==> src/rtl/scmp_opfetch_queue_if.sv <==
// scmp_opfetch_queue_if
// Purpose : byte-input / instruction-output bus of the SC/MP opcode prefetch
//           queue, plus the package holding the microcode entry label type.
// Signals :
//   in_data[7:0], in_valid      fetch path -> queue
//   in_ready                    queue -> fetch path
//   out_valid, out_op[7:0], out_disp[7:0], out_two_byte, out_pc, out_dly
//                               queue -> sequencer
//   out_ready                   sequencer -> queue
// Handshake: a transfer happens on a rising clk edge where valid and ready
// are both high. A source holding valid keeps its payload stable until the
// transfer; ready may change freely and never depends on valid
// combinationally in the same direction.
// Modports: slave = the queue, master = the environment driving it.

package scmp_opfetch_pkg;
  typedef enum logic [4:0] {
    UCLBL_FETCH, UCLBL_HALT, UCLBL_DLY,  UCLBL_XAE,  UCLBL_ST,
    UCLBL_DAD,   UCLBL_LD,   UCLBL_DAE,  UCLBL_LDE,  UCLBL_ILD,
    UCLBL_DLD,   UCLBL_JMP,  UCLBL_XPAL, UCLBL_XPAH, UCLBL_XPPC,
    UCLBL_CL,    UCLBL_IE,   UCLBL_CSA,  UCLBL_CAS,  UCLBL_NOP,
    UCLBL_SIO,   UCLBL_SR,   UCLBL_SRL,  UCLBL_RR,   UCLBL_RRL
  } NEXTPC_t;
endpackage

interface scmp_opfetch_queue_if;
  import scmp_opfetch_pkg::*;

  logic [7:0] in_data;
  logic       in_valid;
  logic       in_ready;
  logic       out_valid;
  logic       out_ready;
  logic [7:0] out_op;
  logic [7:0] out_disp;
  logic       out_two_byte;
  NEXTPC_t    out_pc;
  logic       out_dly;

  modport slave (
    input  in_data, in_valid, out_ready,
    output in_ready, out_valid, out_op, out_disp, out_two_byte, out_pc, out_dly
  );

  modport master (
    output in_data, in_valid, out_ready,
    input  in_ready, out_valid, out_op, out_disp, out_two_byte, out_pc, out_dly
  );
endinterface

==> src/rtl/scmp_opfetch_queue.sv <==
// scmp_opfetch_queue
// Purpose : prefetch/decode stage between the SC/MP fetch path and the
//           microcode sequencer. Bytes are buffered in a DEPTH-byte FIFO;
//           complete one- or two-byte instructions are popped from the head,
//           decoded to a microcode entry label and held in a registered slot.
// Ports   :
//   clk, rst      clock (rising edge), asynchronous active-high reset
//   bus           scmp_opfetch_queue_if.slave (byte input, instruction output)
//   flush         synchronous discard of FIFO and output slot
//   resume        pulse that clears the halted state
//   level         FIFO occupancy in bytes
//   halted        issue stalled after a HALT (always 0 when HALT_STALL = 0)

module scmp_opfetch_queue
  import scmp_opfetch_pkg::*;
#(
  parameter int DEPTH      = 4,
  parameter int HALT_STALL = 1
) (
  input  logic                       clk,
  input  logic                       rst,
  scmp_opfetch_queue_if.slave        bus,
  input  logic                       flush,
  input  logic                       resume,
  output logic [$clog2(DEPTH):0]     level,
  output logic                       halted
);

  localparam int AW = $clog2(DEPTH);
  localparam int LW = AW + 1;

  logic [7:0]    mem [DEPTH];
  logic [AW-1:0] wr_ptr;
  logic [AW-1:0] rd_ptr;
  logic [LW-1:0] level_q;
  logic          halted_q;

  logic          out_valid_q;
  logic [7:0]    out_op_q;
  logic [7:0]    out_disp_q;
  logic          out_two_byte_q;
  NEXTPC_t       out_pc_q;
  logic          out_dly_q;

  logic [7:0]    head_byte;
  logic [7:0]    next_byte;
  logic          head_two;
  logic          head_complete;
  logic          push;
  logic          load;
  logic [1:0]    pop_cnt;
  logic [AW-1:0] rd_ptr_next;

  // First match wins; the ST pattern excludes 0xCC so it falls through to LD.
  function automatic NEXTPC_t decode(input logic [7:0] op);
    NEXTPC_t pc;
    pc = UCLBL_FETCH;
    if      (op == 8'h00)                         pc = UCLBL_HALT;
    else if (op == 8'h8F)                         pc = UCLBL_DLY;
    else if (op == 8'h01)                         pc = UCLBL_XAE;
    else if ((op ==? 8'b11001???) && op != 8'hCC) pc = UCLBL_ST;
    else if (op ==? 8'b11101???)                  pc = UCLBL_DAD;
    else if (op ==? 8'b11??????)                  pc = UCLBL_LD;
    else if (op == 8'h68)                         pc = UCLBL_DAE;
    else if (op ==? 8'b01???000)                  pc = UCLBL_LDE;
    else if (op ==? 8'b101010??)                  pc = UCLBL_ILD;
    else if (op ==? 8'b101110??)                  pc = UCLBL_DLD;
    else if (op ==? 8'b1001????)                  pc = UCLBL_JMP;
    else if (op ==? 8'b001100??)                  pc = UCLBL_XPAL;
    else if (op ==? 8'b001101??)                  pc = UCLBL_XPAH;
    else if (op ==? 8'b001111??)                  pc = UCLBL_XPPC;
    else if (op ==? 8'b0000001?)                  pc = UCLBL_CL;
    else if (op ==? 8'b0000010?)                  pc = UCLBL_IE;
    else if (op == 8'h06)                         pc = UCLBL_CSA;
    else if (op == 8'h07)                         pc = UCLBL_CAS;
    else if (op == 8'h08)                         pc = UCLBL_NOP;
    else if (op == 8'h19)                         pc = UCLBL_SIO;
    else if (op == 8'h1C)                         pc = UCLBL_SR;
    else if (op == 8'h1D)                         pc = UCLBL_SRL;
    else if (op == 8'h1E)                         pc = UCLBL_RR;
    else if (op == 8'h1F)                         pc = UCLBL_RRL;
    return pc;
  endfunction

  // Operand byte sits one slot after the head, wrapping naturally in AW bits.
  assign head_byte = mem[rd_ptr];
  assign next_byte = mem[rd_ptr + AW'(1)];
  assign head_two  = head_byte[7];

  always_comb begin
    head_complete = 1'b0;
    if (level_q >= LW'(2))
      head_complete = 1'b1;
    else if (level_q == LW'(1) && !head_two)
      head_complete = 1'b1;
  end

  assign bus.in_ready = (level_q < LW'(DEPTH));
  assign push         = bus.in_valid && bus.in_ready;
  assign load         = (!out_valid_q || bus.out_ready) && head_complete && !halted_q;
  assign pop_cnt      = load ? (head_two ? 2'd2 : 2'd1) : 2'd0;
  assign rd_ptr_next  = rd_ptr + AW'(pop_cnt);

  // Storage is not reset: contents are only read below level_q.
  always_ff @(posedge clk) begin
    if (push && !flush)
      mem[wr_ptr] <= bus.in_data;
  end

  always_ff @(posedge clk or posedge rst) begin
    if (rst) begin
      wr_ptr   <= '0;
      rd_ptr   <= '0;
      level_q  <= '0;
      halted_q <= 1'b0;
    end else if (flush) begin
      wr_ptr   <= '0;
      rd_ptr   <= '0;
      level_q  <= '0;
      halted_q <= 1'b0;
    end else begin
      if (push)
        wr_ptr <= wr_ptr + AW'(1);
      rd_ptr  <= rd_ptr_next;
      level_q <= level_q + LW'(push) - LW'(pop_cnt);
      if (resume)
        halted_q <= 1'b0;
      // The HALT itself issues; only later loads are blocked.
      if (HALT_STALL != 0 && load && head_byte == 8'h00)
        halted_q <= 1'b1;
    end
  end

  always_ff @(posedge clk or posedge rst) begin
    if (rst) begin
      out_valid_q    <= 1'b0;
      out_op_q       <= 8'h00;
      out_disp_q     <= 8'h00;
      out_two_byte_q <= 1'b0;
      out_pc_q       <= UCLBL_FETCH;
      out_dly_q      <= 1'b0;
    end else if (flush) begin
      out_valid_q <= 1'b0;
    end else if (load) begin
      out_valid_q    <= 1'b1;
      out_op_q       <= head_byte;
      out_disp_q     <= head_two ? next_byte : 8'h00;
      out_two_byte_q <= head_two;
      out_pc_q       <= decode(head_byte);
      out_dly_q      <= (head_byte == 8'h8F);
    end else if (bus.out_ready) begin
      out_valid_q <= 1'b0;
    end
  end

  assign bus.out_valid    = out_valid_q;
  assign bus.out_op       = out_op_q;
  assign bus.out_disp     = out_disp_q;
  assign bus.out_two_byte = out_two_byte_q;
  assign bus.out_pc       = out_pc_q;
  assign bus.out_dly      = out_dly_q;
  assign level            = level_q;
  assign halted           = (HALT_STALL != 0) && halted_q;

endmodule

==> src/flat_wrapper.sv <==
// flat-port wrapper written by rule: the top's interface ports become plain ports
module scmp_opfetch_queue_flat import scmp_opfetch_pkg::*;
#(
  parameter int DEPTH      = 4,
  parameter int HALT_STALL = 1
)
  (clk, rst, flush, resume, level, halted, bus_in_data, bus_in_valid, bus_out_ready, bus_in_ready, bus_out_valid, bus_out_op, bus_out_disp, bus_out_two_byte, bus_out_pc, bus_out_dly);
  scmp_opfetch_queue_if bus_i ();
  input  logic clk;
  input  logic rst;
  input  logic flush;
  input  logic resume;
  output logic [$clog2(DEPTH):0] level;
  output logic halted;
  input wire logic [$bits(bus_i.in_data)-1:0] bus_in_data;
  input wire logic [$bits(bus_i.in_valid)-1:0] bus_in_valid;
  input wire logic [$bits(bus_i.out_ready)-1:0] bus_out_ready;
  output wire logic [$bits(bus_i.in_ready)-1:0] bus_in_ready;
  output wire logic [$bits(bus_i.out_valid)-1:0] bus_out_valid;
  output wire logic [$bits(bus_i.out_op)-1:0] bus_out_op;
  output wire logic [$bits(bus_i.out_disp)-1:0] bus_out_disp;
  output wire logic [$bits(bus_i.out_two_byte)-1:0] bus_out_two_byte;
  output wire logic [$bits(bus_i.out_pc)-1:0] bus_out_pc;
  output wire logic [$bits(bus_i.out_dly)-1:0] bus_out_dly;
  assign bus_i.in_data = bus_in_data;
  assign bus_i.in_valid = bus_in_valid;
  assign bus_i.out_ready = bus_out_ready;
  assign bus_in_ready = bus_i.in_ready;
  assign bus_out_valid = bus_i.out_valid;
  assign bus_out_op = bus_i.out_op;
  assign bus_out_disp = bus_i.out_disp;
  assign bus_out_two_byte = bus_i.out_two_byte;
  assign bus_out_pc = bus_i.out_pc;
  assign bus_out_dly = bus_i.out_dly;
  scmp_opfetch_queue #(.DEPTH(DEPTH), .HALT_STALL(HALT_STALL)) u_core (.clk(clk), .rst(rst), .bus(bus_i), .flush(flush), .resume(resume), .level(level), .halted(halted));
endmodule
==> config.mk <==
export PLATFORM = asap7
export DESIGN_NAME = scmp_opfetch_queue_flat
export DESIGN_NICKNAME = d
export VERILOG_FILES = /design/src/rtl/scmp_opfetch_queue_if.sv /design/src/rtl/scmp_opfetch_queue.sv /design/src/flat_wrapper.sv
export SDC_FILE = /design/constraint.sdc
export NUM_CORES = 1
export LEC_CHECK = 0
export BUFFER_PORTS_ARGS = -buffer_cell BUFx2_ASAP7_75t_R
export CAP_MARGIN = 20
export CORE_ASPECT_RATIO = 0.8
export CORE_MARGIN = 1
export CORE_UTILIZATION = 59
export CORNER = BC
export CTS_CLUSTER_DIAMETER = 50
export DETAILED_ROUTE_END_ITERATION = 12
export GPL_TIMING_DRIVEN = 0
export PLACE_DENSITY = 0.82
export REMOVE_ABC_BUFFERS = 1
export SLEW_MARGIN = 15
export SYNTH_ARGS = -nofsm -noshare
export SYNTH_HDL_FRONTEND = slang
export SYNTH_SLANG_ARGS = --single-unit
==> constraint.sdc <==
# times in ps, capacitances in fF
create_clock -name clk -period 340 [get_ports clk]
set_clock_uncertainty 10 [all_clocks]
set_input_delay 17 -clock clk [delete_from_list [all_inputs] [get_ports clk]]
set_output_delay 17 -clock clk [all_outputs]
set_load 5 [all_outputs]
==> run metrics, run 1 <==
CTS H-tree depth=3; Detailed Route Iter0 Violations=100; final worst slack=4.41 ps; CP max stage delay=50 ps; global-route wire length before repair=1670 um; largest family of logic cells by synthesized area=simple AND/OR/NAND/NOR gates; pre-CTS WS=-57.5 ps; cts bufs inserted=9; Worst Max-Slew Pin Slew=193 ps; Critical Path RT=363 ps; vias after detailed routing=4080; Hold Crit Class=input pin to flip-flop; CTS tree=done; kind of critical path=flip-flop to flip-flop; P_leak=36.3 nW; gr ovfl total=0; crit-path max FO=18; Peak VDD IR=10.3 mV; CORE AREA=88.6 um^2; power per standard cell area=30800 nW/um^2; clock buffer depth=2; Routed WL=1030 um; CP Capture Type=flip-flop; RSZ-0062 raised after global routing=false; adder and majority gate portion of the synthesized area=0.380%; maximum number of pins on one net before global-route repair=32; die height=10.5 um; Critical Path Most Common Cell=BUFx10; Design Area, Final=63.1 um^2; Synth cell types=37; Global Route Usage Sum=9.64%; num ports=43; DIE AREA=133 um^2; r2r setup slk=4 ps; DP Cell Count=534; # diodes=0; dpl hpwl=696 um; drt pass-1 iters=4; max cap viols=0; Fin. Hold Viols=0; Final Max Slew Viols=0; number of global-route vias before repair=3698; Post-layout nets=541; cells after synthesis=422; ys async rst share=49.2%; DRC=0; starting density of the core=60.6%; post-synthesis xor/xnor area fraction=2.69%; Hold Path Origin=flush; total power draw=1.95 mW; Worst slew margin=39.6%; Clock Sinks=63; final std cells w/o fill=592; CP startpoint=u_core.rd_ptr[0]; worst path arrival time=359 ps; hold_ws=5.07 ps; Slowest cell on crit path=DFFASRHQNx1; Post-DRT Antenna Nets=0; DIE WIDTH=12.7 um; Cell Chain, Critical Path=BUFx10, BUFx10, BUFx10, NAND2x1, OA211x2, OR4x1, OR5x1, OR3x1, OA21x2, BUFx2, NOR2x1, BUFx2; clock-pin slew on the worst setup and hold paths=24 ps; complex-gate fraction of the synthesized area=24.3%; Final period util=98.7%; status=finished clean; synthesis-stage register bit count=63; clock insertion delay at the later pin of the skew report=46 ps; Ys Warns=1; Synth Cell Area=53.7 um^2; Buffers on Ports=42; Worst R2R Start=u_core.rd_ptr[0]; routed vias/inst=6.89; fmax=2980 MHz; ys flop type=DFFHQNx1; simple-gate share of the synthesized area=24.7%; Placer Congestion=0.587; register area share after synthesis=39.3%; startpoint types=flip-flop; synthesized area per cell=0.127 um^2; post-route minimum period=336 ps; WL/cell=1.74 um; root buf cell=BUFx2; synth-to-layout area growth=17.6%; dpl cell area=58.4 um^2; Setup violations, final=0; row cnt=31; proportion of layout cells with a drive suffix above 1=40.6%
through the flow:
step	TNS [ps]	util [%]
after floorplan	-1607	-
after global placement	-2452	65.2
after detailed placement	-518	65.9
after CTS	0	70.6
after global routing	0	71.3
final	0	71.3
cell usage in the layout, fill, tap and decap left out, types with 3 or more instances in the layout:
cell type,synthesis,final
AND2x2,12,12
AND3x1,4,4
AO21x1,24,24
AO32x1,9,9
BUFx10,0,3
BUFx2,22,88
BUFx3,1,5
BUFx4f,0,3
DFFASRHQNx1,31,31
DFFHQNx1,32,32
INVx1,57,56
NAND2x1,68,68
NOR2x1,24,23
OA211x2,28,28
OA21x2,44,44
OR2x2,12,12
OR3x1,8,8
OR4x1,12,12
TIEHIx1,1,31
XNOR2x2,8,8
report_power, final:
group	internal (mW)	leakage, nW	switching [mW]	total [mW]
Sequential	0.465	7.97	0.100	0.566
Combinational	0.585	27.3	0.616	1.20
Clock	0.0789	0.979	0.100	0.179
Total	1.13	36.3	0.816	1.95
logic make-up (layout without fill, tap and decap cells):
logic type | after synthesis | after routing
AO/OA/AOI/OAI | 119 | 120
adder cells (fa/ha/maj) | 1 | 1
flip-flops | 63 | 63
buffers and inverters | 82 | 159
other | 1 | 31
AND/OR/NAND/NOR | 147 | 147
XOR/XNOR | 9 | 9
worst paths after layout:
check / to / depth (start not counted)
hold / removal: u_core.halted / 4
setup / recovery: u_core.halted / 12
setup reg to reg: u_core.halted / 12
min in group asynchronous: u_core.level[2] / 2
hold reg to reg: u_core.bus.out_pc[1] / 1
max in group asynchronous: u_core.bus.out_disp[6] / 2
sequential cells by signal, summed over array words and instances, names as in the netlist:
signal                   cells
u_core.mem                  32
u_core.bus.out_disp          8
u_core.bus.out_op            7
u_core.bus.out_pc            5
u_core.level                 3
u_core.rd_ptr                2
u_core.wr_ptr                2
u_core.bus.out_dly           1
u_core.bus.out_two_byte      1
u_core.bus.out_valid         1
u_core.halted                1
Yosys cell counts, types with 2 or more instances:
library cell | number | share of area (%)
NAND2x1 | 68 | 11
INVx1 | 57 | 4.6
OA21x2 | 44 | 8.4
DFFHQNx1 | 32 | 17
DFFASRHQNx1 | 31 | 22
OA211x2 | 28 | 6.1
AO21x1 | 24 | 3.9
NOR2x1 | 24 | 3.9
BUFx2 | 22 | 3.0
AND2x2 | 12 | 2.0
OR2x2 | 12 | 2.0
OR4x1 | 12 | 2.3
AO32x1 | 9 | 2.0
OR3x1 | 8 | 1.3
XNOR2x2 | 8 | 2.4
AND3x1 | 4 | 0.65
AND4x1 | 2 | 0.38
AOI21x1 | 2 | 0.43
AOI22x1 | 2 | 0.54
OA22x2 | 2 | 0.54
OAI21x1 | 2 | 0.43
OR5x1 | 2 | 0.43
area by class of cell:
class / count / area, um^2
well taps: 62 / 1.81
flip-flops and latches: 63 / 21.1
clock buffers: 13 / 1.24
tie cells: 31 / 1.36
multi-input cells: 277 / 28.2
repair buffers: 87 / 6.81
clock inverters: 2 / 0.146
fillers: 480 / 25.5
inverters: 57 / 2.51
routing by layer:
| layer | wire (um) | global-route usage (%) |
|---|---|---|
| M2 | 389 | 22.0 |
| M3 | 504 | 19.1 |
| M4 | 103 | 3.35 |
| M5 | 33 | 2.69 |
| M6 | 0 | 0 |
| M7 | 0 | 0 |
worst max-delay path, delay by kind of cell, from the launching register on:
kind / cells / cell delay (ps)
buffers and inverters: 5 / 95
DFF: 1 / 50
and+or+nand+nor: 5 / 115
AOI/OAI and AO/OA: 2 / 43
repair_timing:
item                                    4_1_cts  5_1_grt
endpoints found under the setup margin       16        2
gates cloned                                  1        0
setup buffers                                 3        2
gates resized for setup                       1        1
endpoints found under the hold margin        36       19
pin swaps                                     1        2
hold buffers                                 32        5
Power figures use the tool's default switching activity.
==> inputs of run 2 (changes only) <==
Settings changed: ABC_AREA from default to 1, CELL_PAD_IN_SITES_DETAIL_PLACEMENT from default to 0, CELL_PAD_IN_SITES_GLOBAL_PLACEMENT from default to 1, CORE_UTILIZATION 59 to 47, PLACE_DENSITY 0.82 to 0.83, TNS_END_PERCENT from default to 10.
==> run 2 against run 1 <==
  * Critical path depth rose by 3
  * Clock power increased by 28%
  * Combinational power increased by 23%
  * Critical endpoint is now u_core.level[2]
  * Largest power group unchanged
  * Highest routed layer unchanged
==> run metrics, run 2 <==
status=finished clean; Hold Crit Class=input pin to flip-flop; clock insertion delay at the later pin of the skew report=48 ps (+2 ps); Buffers on Ports=42 (unchanged); critical path depth in cells=15 (+3); Routed WL=1170 um (+14%); gr ovfl total=0 (unchanged); number of global-route vias before repair=3953 (+6.9%); Post-layout nets=577 (+6.7%); Cell Chain, Critical Path=BUFx3, INVx5, AOI21x1, NAND2x1, NAND2x2, INVx3, NAND2x1, AO21x2, NOR2x1, XOR2x2, NAND2x1, FAx1, XOR2x2, OAI21x1, AOI21x1; synthesis-stage register bit count=63 (unchanged); synthesized area per cell=0.126 um^2 (-1.3%); register area share after synthesis=37.5% (-1.8 points); CORE AREA=115 um^2 (+30%); Synth Cell Area=56.3 um^2 (+4.8%); maximum number of pins on one net before global-route repair=32 (unchanged); Peak VDD IR=6.98 mV (-32%); Hold Crit Depth=5 (+1); DIE AREA=168 um^2 (+26%); Synth cell types=31 (-16%); combinational share of power=63.9% (+2.2 points); synth-to-layout area growth=18.5%; M3 WL=551 um (+9.3%); RSZ-0062 raised after global routing=false; crit-path max FO=13 (-5); kind of critical path=flip-flop to flip-flop; startpoint types=flip-flop; commonest cells in the netlist=NOR2x1 (121), INVx1 (57), AO21x1 (50); top-count cell post-synth=NOR2x1; Critical Path RT=365 ps (+2 ps); worst path arrival time=347 ps (-12 ps); dpl hpwl=777 um (+12%); Synth area leaders=DFFASRHQNx1 (21%), NOR2x1 (19%), DFFHQNx1 (17%); ys async rst share=49.2% (unchanged); adder and majority gate portion of the synthesized area=0.363% (-0.017 points); cells after synthesis=448 (+6.2%); Worst slew margin=37.9% (-1.7 points); Worst Max-Slew Pin Slew=199 ps (+5.57 ps); root buf cell=BUFx4; vias after detailed routing=4075 (-0.12%); utilization after layout=57.8% (-13 points); Post-DRT Antenna Nets=0 (unchanged); Fin. Hold Viols=0 (unchanged); routed vias/inst=6.40 (-7.2%); num ports=43 (unchanged); power per standard cell area=34700 nW/um^2 (+12%); Clock Sinks=63 (unchanged); sw frac=49.5% (+7.5 points); Setup violations, final=0 (unchanged); Largest register FFs=32 (unchanged); Final period util=94.7% (-4.0 points); # diodes=0 (unchanged); fmax=3100 MHz (+4.2%); global-route wire length before repair=1910 um (+14%); post-synthesis xor/xnor area fraction=0.855% (-1.8 points); largest family of logic cells by synthesized area=simple AND/OR/NAND/NOR gates; cts bufs inserted=9 (unchanged); CTS H-tree depth=3 (unchanged); Global Route Usage Sum=9.19% (-0.45 points); Placer Congestion=0.567 (-3.4%); most common cell after layout, fill and taps aside=NOR2x1; drt pass-1 iters=4 (unchanged); CP Capture Type=flip-flop; die height=11.8 um (+12%); simple-gate share of the synthesized area=28.9% (+4.2 points); complex-gate fraction of the synthesized area=23.4% (-0.83 points); M2 wire length=480 um (+23%); cell-internal power=1.17 mW (+3.4%); hold_ws=1.13 ps (-3.94 ps); Critical Path Most Common Cell=NAND2x1; M4 WL=106 um (+2.9%); P_leak=34.7 nW (-4.5%); Slowest cell on crit path=DFFASRHQNx1; Worst R2R Path Depth=15 (+3); Worst Path Buf+Inv=3 (-2); proportion of layout cells with a drive suffix above 1=23.8% (-17 points); row cnt=35 (+13%); clock-pin slew on the worst setup and hold paths=17 ps (-7 ps); CP delay by family, top=simple AND/OR/NAND/NOR gates; post-synth top area share=20.9% (-1.0 points); most frequent cells in the layout=NOR2x1 (120), BUFx2 (84), INVx1 (57); Top Metal Used=M5; max cap viols=0 (unchanged); CTS tree=done; Final Max Slew Viols=0 (unchanged); ys flop type=DFFHQNx1; Ys Warns=1 (unchanged); CP max stage delay=46 ps (-5 ps); WL/cell=1.84 um (+5.8%); starting density of the core=48.8% (-12 points); clock buffer depth=2 (unchanged); Clock power frac=9.9% (+0.7 points); DRC=0 (unchanged); post-synth top area cell=DFFASRHQNx1; DIE WIDTH=14.2 um (+12%); post-route minimum period=322 ps (-13.5 ps); Top reg by flops=u_core.mem; sequential share of power=26.2% (-2.9 points); Detailed Route Iter0 Violations=67 (-33%); switching power total=1.14 mW (+40%)
==> run 2: changes by cell type in the layout (fill, tap and decap cells not counted), moves of 12 or more <==
cell and delta:
NAND2x1 -45, AO21x1 +25, OA211x2 -28, OR4x1 -12, OAI21x1 +27, NOR2x1 +97, OA21x2 -39
==> run 2: final cells by class <==
cell class                      count  area, um^2
Tie cell                           31        1.36
Tap cell                           70        2.04
Timing Repair inverter              1      0.0583
Clock buffer                       13        1.57
Multi-Input combinational cell    302        30.4
Inverter                           62        2.93
Sequential cell                    63        21.1
Timing Repair Buffer               92        6.98
Clock inverter                      3       0.277
Fill cell                         655        48.7
==> run 2: metrics by stage <==
stage	total power [mW]	instance area [um^2]	setup TNS (ps)	setup WS [ps]	cells
floorplan	1.83	55.4	-2584	-116	457
global placement	2.01	60.6	-4306	-186	569
detailed placement	2.03	60.6	-4243	-184	569
CTS	2.31	66.5	0	15.3	635
global route	2.40	66.7	0	3.95	637
finish	2.31	66.7	0	17.9	637
==> run 2: power groups by stage <==
stage / Sequential, mW / Combinational, mW / Clock (mW)
final: 0.606 / 1.48 / 0.229
after global routing: 0.614 / 1.55 / 0.241
after CTS: 0.606 / 1.47 / 0.232
after detailed placement: 0.658 / 1.37 / 0
after global placement: 0.658 / 1.36 / 0
after floorplan: 0.640 / 1.18 / 0
==> run 2: worst min-delay path, cell delays in order <==
cell    delay [ps]
BUFx2           10
BUFx2           11
BUFx2           12
NOR2x1           7
AO21x1          14
==> run 2: path summary, 6_finish.rpt <==
check                                     start                     end  slack, ps
hold / removal                    bus_out_ready    u_core.bus.out_valid          1
min in group asynchronous                   rst    u_core.bus.out_valid         10
hold reg to reg            u_core.bus.out_pc[3]    u_core.bus.out_pc[3]         28
setup / recovery               u_core.rd_ptr[0]         u_core.level[2]         18
setup reg to reg               u_core.rd_ptr[0]         u_core.level[2]         18
max in group asynchronous                   rst  u_core.bus.out_disp[1]        281
==> run 2: logic make-up after synthesis <==
| family | count (synthesis) |
|---|---|
| flops | 63 |
| compound gates | 121 |
| other cells | 1 |
| simple gates | 176 |
| xor+xnor | 3 |
| buf+inv | 83 |
| fa+ha+maj | 1 |
==> run 2: repair_timing <==
action,4_1_cts,5_1_grt
hold buffers,41,0
endpoints found under the hold margin,36,0
setup endpoints to repair,29,1
gates resized for setup,6,0
cloned,2,0
pin swaps,2,1
setup buffers,7,2
==> run 2: per-layer routing <==
layer	track usage (%)	vias up
M7	0	-
M6	0	0
M5	2.50	0
M4	2.96	37
M3	17.8	196
M2	21.7	2194
M1	-	1648
